**config.mk**
```make
export PLATFORM = asap7
export DESIGN_NAME = e3_bcd_dec
export DESIGN_NICKNAME = d
export VERILOG_FILES = /design/src/rtl/e3_pkg.sv /design/src/rtl/e3_digit_dec.sv /design/src/rtl/e3_bcd_dec.sv
export SDC_FILE = /design/constraint.sdc
export NUM_CORES = 1
export LEC_CHECK = 0
export ABC_AREA = 1
export BUFFER_PORTS_ARGS = -buffer_cell BUFx2_ASAP7_75t_R
export CAP_MARGIN = 20
export CORE_ASPECT_RATIO = 1.25
export CORE_MARGIN = 1
export CORE_UTILIZATION = 55
export CORNER = BC
export CTS_BUF_LIST = BUFx8_ASAP7_75t_R
export DETAILED_ROUTE_END_ITERATION = 10
export PLACE_DENSITY = 0.79
export SKIP_LAST_GASP = 1
export SYNTH_ARGS = -nofsm -noshare
export SYNTH_HDL_FRONTEND = slang
export SYNTH_SLANG_ARGS = --single-unit
```
**constraint.sdc**
```tcl
# times in ps, capacitances in fF
create_clock -name clk -period 195 [get_ports clk]
set_clock_uncertainty 20 [all_clocks]
set_input_delay 9.75 -clock clk [delete_from_list [all_inputs] [get_ports clk]]
set_output_delay 9.75 -clock clk [all_outputs]
set_load 1 [all_outputs]
```
**src/rtl/e3_pkg.sv**
```systemverilog
// Shared Excess-3 constants and the decoder FSM state encoding.
package e3_pkg;

    localparam logic [3:0] E3_OFFSET = 4'd3;
    localparam logic [3:0] E3_MIN    = 4'd3;
    localparam logic [3:0] E3_MAX    = 4'd12;

    typedef logic [0:0] e3_state_t;

    localparam e3_state_t COLLECT = 1'b0;
    localparam e3_state_t HOLD    = 1'b1;

endpackage

```
**src/rtl/e3_digit_dec.sv**
```systemverilog
// Single Excess-3 digit to BCD nibble; illegal codes decode to zero with o_legal_c low.
module e3_digit_dec
    import e3_pkg::*;
(
    input  logic [3:0] i_e3,
    output logic [3:0] o_bcd_c,
    output logic       o_legal_c
);

    logic w_legal;

    assign w_legal   = (i_e3 >= E3_MIN) && (i_e3 <= E3_MAX);
    // Subtract only on legal codes so no wrapped value leaks out.
    assign o_bcd_c   = w_legal ? 4'(i_e3 - E3_OFFSET) : 4'd0;
    assign o_legal_c = w_legal;

endmodule

```
**src/rtl/e3_bcd_dec.sv**
```systemverilog
// Serial Excess-3 to packed BCD decoder: collects digits MSD first until in_last,
// then holds the right-aligned word with error flags until the consumer takes it.
module e3_bcd_dec
    import e3_pkg::*;
#(
    parameter int unsigned NDIGITS = 4,
    parameter int unsigned CW      = $clog2(NDIGITS + 1)
) (
    input  logic                 clk,
    input  logic                 rst,
    input  logic                 in_valid,
    output logic                 in_ready,
    input  logic [3:0]           in_e3,
    input  logic                 in_last,
    output logic                 out_valid,
    input  logic                 out_ready,
    output logic [4*NDIGITS-1:0] out_bcd,
    output logic [CW-1:0]        out_ndig,
    output logic                 out_err_code,
    output logic                 out_err_ovf
);

    localparam int unsigned AW = 4 * NDIGITS;

    e3_state_t     r_state;
    e3_state_t     w_state_nxt;
    logic [AW-1:0] r_acc;
    logic [AW-1:0] w_acc_nxt;
    logic [AW-1:0] w_acc_shl;
    logic [CW-1:0] r_ndig;
    logic [CW-1:0] w_ndig_nxt;
    logic          r_err_code;
    logic          w_err_code_nxt;
    logic          r_err_ovf;
    logic          w_err_ovf_nxt;
    logic [3:0]    w_nib;
    logic          w_legal;

    e3_digit_dec u_digit_dec (
        .i_e3      (in_e3),
        .o_bcd_c   (w_nib),
        .o_legal_c (w_legal)
    );

    // Shift the new nibble in at the bottom; the oldest digit falls off the top.
    if (NDIGITS > 1) begin : g_shift_multi
        assign w_acc_shl = {r_acc[AW-5:0], w_nib};
    end else begin : g_shift_single
        assign w_acc_shl = w_nib;
    end

    always_comb begin
        w_state_nxt    = r_state;
        w_acc_nxt      = r_acc;
        w_ndig_nxt     = r_ndig;
        w_err_code_nxt = r_err_code;
        w_err_ovf_nxt  = r_err_ovf;
        case (r_state)
            COLLECT: begin
                if (in_valid) begin
                    w_acc_nxt = w_acc_shl;
                    if (!w_legal) begin
                        w_err_code_nxt = 1'b1;
                    end
                    if (r_ndig < CW'(NDIGITS)) begin
                        w_ndig_nxt = CW'(r_ndig + CW'(1));
                    end else begin
                        w_err_ovf_nxt = 1'b1;
                    end
                    if (in_last) begin
                        w_state_nxt = HOLD;
                    end
                end
            end
            default: begin
                if (out_ready) begin
                    w_state_nxt    = COLLECT;
                    w_acc_nxt      = '0;
                    w_ndig_nxt     = '0;
                    w_err_code_nxt = 1'b0;
                    w_err_ovf_nxt  = 1'b0;
                end
            end
        endcase
    end

    always_ff @(posedge clk) begin
        if (rst) begin
            r_state    <= COLLECT;
            r_acc      <= '0;
            r_ndig     <= '0;
            r_err_code <= 1'b0;
            r_err_ovf  <= 1'b0;
        end else begin
            r_state    <= w_state_nxt;
            r_acc      <= w_acc_nxt;
            r_ndig     <= w_ndig_nxt;
            r_err_code <= w_err_code_nxt;
            r_err_ovf  <= w_err_ovf_nxt;
        end
    end

    assign in_ready     = (r_state == COLLECT);
    assign out_valid    = (r_state == HOLD);
    assign out_bcd      = r_acc;
    assign out_ndig     = r_ndig;
    assign out_err_code = r_err_code;
    assign out_err_ovf  = r_err_ovf;

endmodule

```
==> flow_metrics.tcl, run 1 <==
set metrics [dict create \
    layout_min_cycle_time_ps 179 \
    grt_overflow 0 \
    die_y_um 7.98 \
    setup_viol 0 \
    p_sw_w 0.000104 \
    final_nets 190 \
    clk_path_buf_depth 2 \
    synth_nets 134 \
    ir_drop_uv 11500 \
    grt_pass1_wl_um 477 \
    period_share 0.919 \
    required_ps 203 \
    ioPinCount 32 \
    intPower_w 0.000315 \
    start_kind "flop" \
    pwr-share-clk 0.350 \
    timing.rr.start "out_valid" \
    ys_warn_count 1 \
    viasPerCell 5.22 \
    ys_seq_area_frac 0.408 \
    power_frac_seq 0.448 \
    fillers 134 \
    drv_cap 0 \
    grt.total_usage 0.0694 \
    cts_root_buf "BUFx8" \
    final_layout_size_suffix_gt1_frac 0.444 \
    drt_wl_total_um 275 \
    cellPowerDensity_nw_per_um2 19800 \
    synthTopCellsByArea "DFFHQNx1, NOR2x1, AO22x2" \
    clkLatencyLatePin_ps 34 \
    utilization 0.787 \
    grt_max_degree 17 \
    hold_buffers 23 \
    cts.sinks 22 \
    ant_nets 0 \
    arrival_ps 188 \
    path_clk_slew_ps 13 \
    dp_hpwl_um 199 \
    synth_area_um2 15.7 \
    die_area_um2 54.1 \
    cts_resized 0 \
    drtIter0Drc 8 \
    yosysUniqueCellTypes 20 \
    port-buffer-count 31 \
    critPathCaptureType "flop" \
    relSlewSlack 0.801 \
    cts_setup_buffers 0 \
    power.total_w 0.000420 \
    route.detailed.drc 0 \
    rsz0062_at_grt "false" \
    hp-start "out_ready" \
    wl_per_cell_um 1.24 \
    synth_top_area_cell "DFFHQNx1" \
    drv_slew 0 \
    initial_utilization 0.584 \
    synth_top_area_frac 0.408 \
    worst_pin_slew_ps 63.7 \
    swShare 0.249 \
    combinationalPowerShare 0.202 \
    cts_tree "done" \
    gp_congestion 0.491 \
    antenna_cells 0 \
    finalHoldViolCount 0 \
    crit_start "out_valid" \
    htree_levels 1 \
    syn-instance-count 125 \
    first_pass_iters 2 \
    syn_to_final_growth_pct 34.8 \
    min_path_type "in2reg" \
    ys_ff_latch 22 \
    syn_area_per_cell_um2 0.126 \
    cts_buffers 3 \
    outcome "complete, no violations" \
    vias 1159 \
    tns_ps 0 \
    r2r_slack_ps 16 \
    rows 21 \
    fmax_mhz 5580 \
    leakage_nw 12.3 \
    grt_pass1_vias 1147 \
    coreArea_um2 26.9 \
    path_max_fanout 16 \
    die_w_um 6.78 \
    critPathKind "reg2reg" \
]
## kinds of logic after synthesis
| group | share of synthesized area |
|---|---|
| compound gates | 0.264 |
| xor+xnor | 0.0204 |
| buf+inv | 0.117 |
| simple gates | 0.191 |
| flops | 0.408 |
## per-layer routing
layer	routed length, um	up-vias	GRT usage
M5	12	0	0.0255
M3	140	44	0.148
M2	100	598	0.134
M7	0	-	0
M4	20	16	0.0310
M1	-	501	-
M6	0	0	0
## cells in the final DEF, fill, tap and decap left out
cell type and count:
BUFx2 54, INVx1 27, DFFHQNx1 22, NOR2x1 20
AO21x1 11, AO22x2 11, NAND2x1 8, AOI21x1 5
BUFx8 4, OAI21x1 3, XOR2x2 2, OA21x2 2
AND2x2 2, BUFx3 2, NAND2x2 1, AOI211x1 1
INVx5 1, NOR2x2 1, AND3x1 1, AO22x1 1
AOI22x1 1
## power groups by stage
stage | combinational [W] | clock [W] | sequential (W)
2_1_floorplan | 0.0000570 | 0 | 0.000192
3_3_place_gp | 0.0000718 | 0 | 0.000193
3_5_place_dp | 0.0000725 | 0 | 0.000193
4_1_cts | 0.0000850 | 0.000147 | 0.000188
5_1_grt | 0.0000892 | 0.000153 | 0.000188
6_report | 0.0000850 | 0.000147 | 0.000188
## worst max-delay path, stage by stage (launching register included)
cell and delay (ps):
DFFHQNx1 51, NOR2x1 23, NOR2x2 27, AO21x1 25, AOI21x1 10, BUFx2 14
## through the flow
step	instances	setup slack, ps	instance area [um2]	hold slack [ps]
after floorplan	125	32.5	15.7	-0.494
after global placement	195	30.1	18.8	12.1
after detailed placement	195	27.8	18.8	12.8
final	222	15.8	21.2	1.17
after global routing	222	11.6	21.2	2.97
after CTS	222	18.9	21.2	1.50
## state kept, by name (all words and copies together) (netlist names)
register,flops
out_valid,1
out_ndig,3
out_err_code,1
out_bcd,16
out_err_ovf,1
## final timing paths
kind | cells after the start | to
worst max-delay path | 5 | out_bcd[0]
worst min-delay path | 5 | out_bcd[2]
worst max register to register | 5 | out_bcd[0]
worst min register to register | 2 | out_bcd[2]
## cell usage after synthesis
cell type / instances
INVx5: 1
OAI21x1: 3
NOR2x2: 1
BUFx6f: 2
INVx1: 27
AOI22x1: 1
AND2x2: 2
NOR2x1: 20
BUFx3: 3
AO22x2: 11
NAND2x1: 8
NAND2x2: 1
AOI211x1: 1
AOI21x1: 5
XOR2x2: 2
DFFHQNx1: 22
OA21x2: 2
AO22x1: 1
AO21x1: 11
AND3x1: 1
## layout make-up
cell class,instances,area (um2),share of cell area
Multi-Input combinational cell,70,7.48,0.353
Sequential cell,22,6.42,0.302
Timing Repair Buffer,56,4.11,0.194
Inverter,28,1.28,0.0605
Tap cell,42,1.22,0.0577
Clock buffer,4,0.700,0.0330
(Power assumes the default switching activity.)
==> inputs of run 2 (changes only) <==
--- a/config.mk
+++ b/config.mk
@@ -11,9 +11,9 @@
 export CORE_ASPECT_RATIO = 1.25
 export CORE_MARGIN = 1
-export CORE_UTILIZATION = 55
+export CORE_UTILIZATION = 50
 export CORNER = BC
 export CTS_BUF_LIST = BUFx8_ASAP7_75t_R
 export DETAILED_ROUTE_END_ITERATION = 10
-export PLACE_DENSITY = 0.79
+export PLACE_DENSITY = 0.73
 export SKIP_LAST_GASP = 1
 export SYNTH_ARGS = -nofsm -noshare
--- a/constraint.sdc
+++ b/constraint.sdc
@@ -4,3 +4,3 @@
 set_input_delay 9.75 -clock clk [delete_from_list [all_inputs] [get_ports clk]]
 set_output_delay 9.75 -clock clk [all_outputs]
-set_load 1 [all_outputs]
+set_load 10 [all_outputs]
==> flow_metrics.tcl, run 2 (synthesis results as in run 1) <==
set metrics [dict create \
    final_cell_mix "BUFx2, INVx1, DFFHQNx1" \
    timing.rr.start "out_valid" \
    start_kind "flop" \
    final_layout_size_suffix_gt1_frac 0.431 \
    cts_root_buf "BUFx8" \
    setup_viol 0 \
    power.total_w 0.000428 \
    coreArea_um2 29.5 \
    arrival_ps 183 \
    relSlewSlack 0.802 \
    port-buffer-count 31 \
    initial_utilization 0.533 \
    critPathCaptureType "flop" \
    reg2reg_to "out_ndig[1]" \
    path_clk_slew_ps 14 \
    syn_to_final_growth_pct 31.8 \
    cts_resized 0 \
    antenna_cells 0 \
    clkLatencyLatePin_ps 35 \
    grt_pass1_vias 1184 \
    ioPinCount 32 \
    grt_max_degree 17 \
    rsz0062_at_grt "false" \
    rows 22 \
    ir_drop_uv 11700 \
    leakage_nw 11.9 \
    placed_cells_incl_taps 196 \
    finalNonFillerCells 218 \
    tns_ps 0 \
    violations "negative hold slack" \
    layout_min_cycle_time_ps 174 \
    r2r_slack_ps 21 \
    drt_wl_total_um 281 \
    critPathKind "reg2reg" \
    wl_per_cell_um 1.29 \
    cts.sinks 22 \
    viasPerCell 5.11 \
    largest_register_ffs 16 \
    gp_congestion 0.510 \
    grt_util_m4 0.0294 \
    period_share 0.894 \
    r2r_cells 5 \
    drtIter0Drc 38 \
    min_to "out_err_code" \
    drv_cap 0 \
    clk_path_buf_depth 2 \
    hp-start "rst" \
    grt.total_usage 0.0636 \
    grt_pass1_wl_um 476 \
    dp_hpwl_um 202 \
    die_w_um 7.02 \
    drv_slew 0 \
    hold_depth 5 \
    utilization 0.703 \
    cellPowerDensity_nw_per_um2 20700 \
    outcome "finished with violations" \
    finalHoldViolCount 1 \
    first_pass_iters 4 \
    ant_nets 0 \
    timing.hold.ws_ps -0.557 \
    required_ps 204 \
    die_y_um 8.27 \
    htree_levels 1 \
    grt_use_m2 0.118 \
    final_common_cell "BUFx2" \
    die_area_um2 58.0 \
    route.detailed.drc 0 \
    cts_tree "done" \
    fmax_mhz 5740 \
    path_max_fanout 7 \
    worst_pin_slew_ps 63.5 \
    grt-busiest-layer "M3" \
    final_nets 184 \
    grt_overflow 0 \
    gr-usage-m3 0.133 \
    cts_buffers 3 \
    vias 1115 \
    min_path_type "in2reg" \
]
## run 2: per-stage QoR
stage	setup slack, ps	instance area (um2)
floorplan	0.572	15.7
global placement	24.4	18.8
finish	20.7	20.7
CTS	21.3	20.7
detailed placement	23.3	18.8
global route	15.6	20.7
## run 2: how the worst max path moves through the flow
| stage | startpoint | endpoint | cells after the start |
|---|---|---|---|
| after global routing | out_valid | out_bcd[4] | 6 |
| after global placement | out_valid | out_bcd[2] | 4 |
| after floorplan | out_valid | out_ndig[1] | 5 |
| after detailed placement | out_valid | out_bcd[2] | 4 |
| final | out_valid | out_ndig[1] | 5 |
| after CTS | out_valid | out_ndig[1] | 5 |
## run 2: what timing repair did
action / in CTS / in global routing
setup buffers: 0 / 0
hold buffers: 18 / 0
hold endpoints to repair: 11 / 0
## run 2: layout make-up
class | count | area, um2
clock buffer | 3 | 0.525
clock inverter | 1 | 0.0729
fill | 178 | 8.78
inverter | 28 | 1.28
multi-input combinational | 70 | 7.48
sequential | 22 | 6.43
tap | 44 | 1.28
timing repair buffer | 50 | 3.66
## run 2: metal layers
metal | wire (um) | vias to the layer above
M7 | 0 | -
M6 | 0 | 0
M5 | 10 | 0
M4 | 26 | 21
M3 | 144 | 48
M2 | 100 | 557
M1 | - | 489
## run 2: power by group
group / switching [W] / leakage, nW / internal [W]
sequential: 0.00000650 / 3.64 / 0.000182
combinational: 0.0000711 / 7.79 / 0.0000372
clock: 0.0000585 / 0.506 / 0.0000726
total: 0.000136 / 11.9 / 0.000292
## run 2: worst max-delay path, cell delays in order (launching register included)
cell and delay, ps:
DFFHQNx2 57, NAND2x2 24, OAI21x1 23, AO21x1 22, AOI21x1 8, BUFx2 13
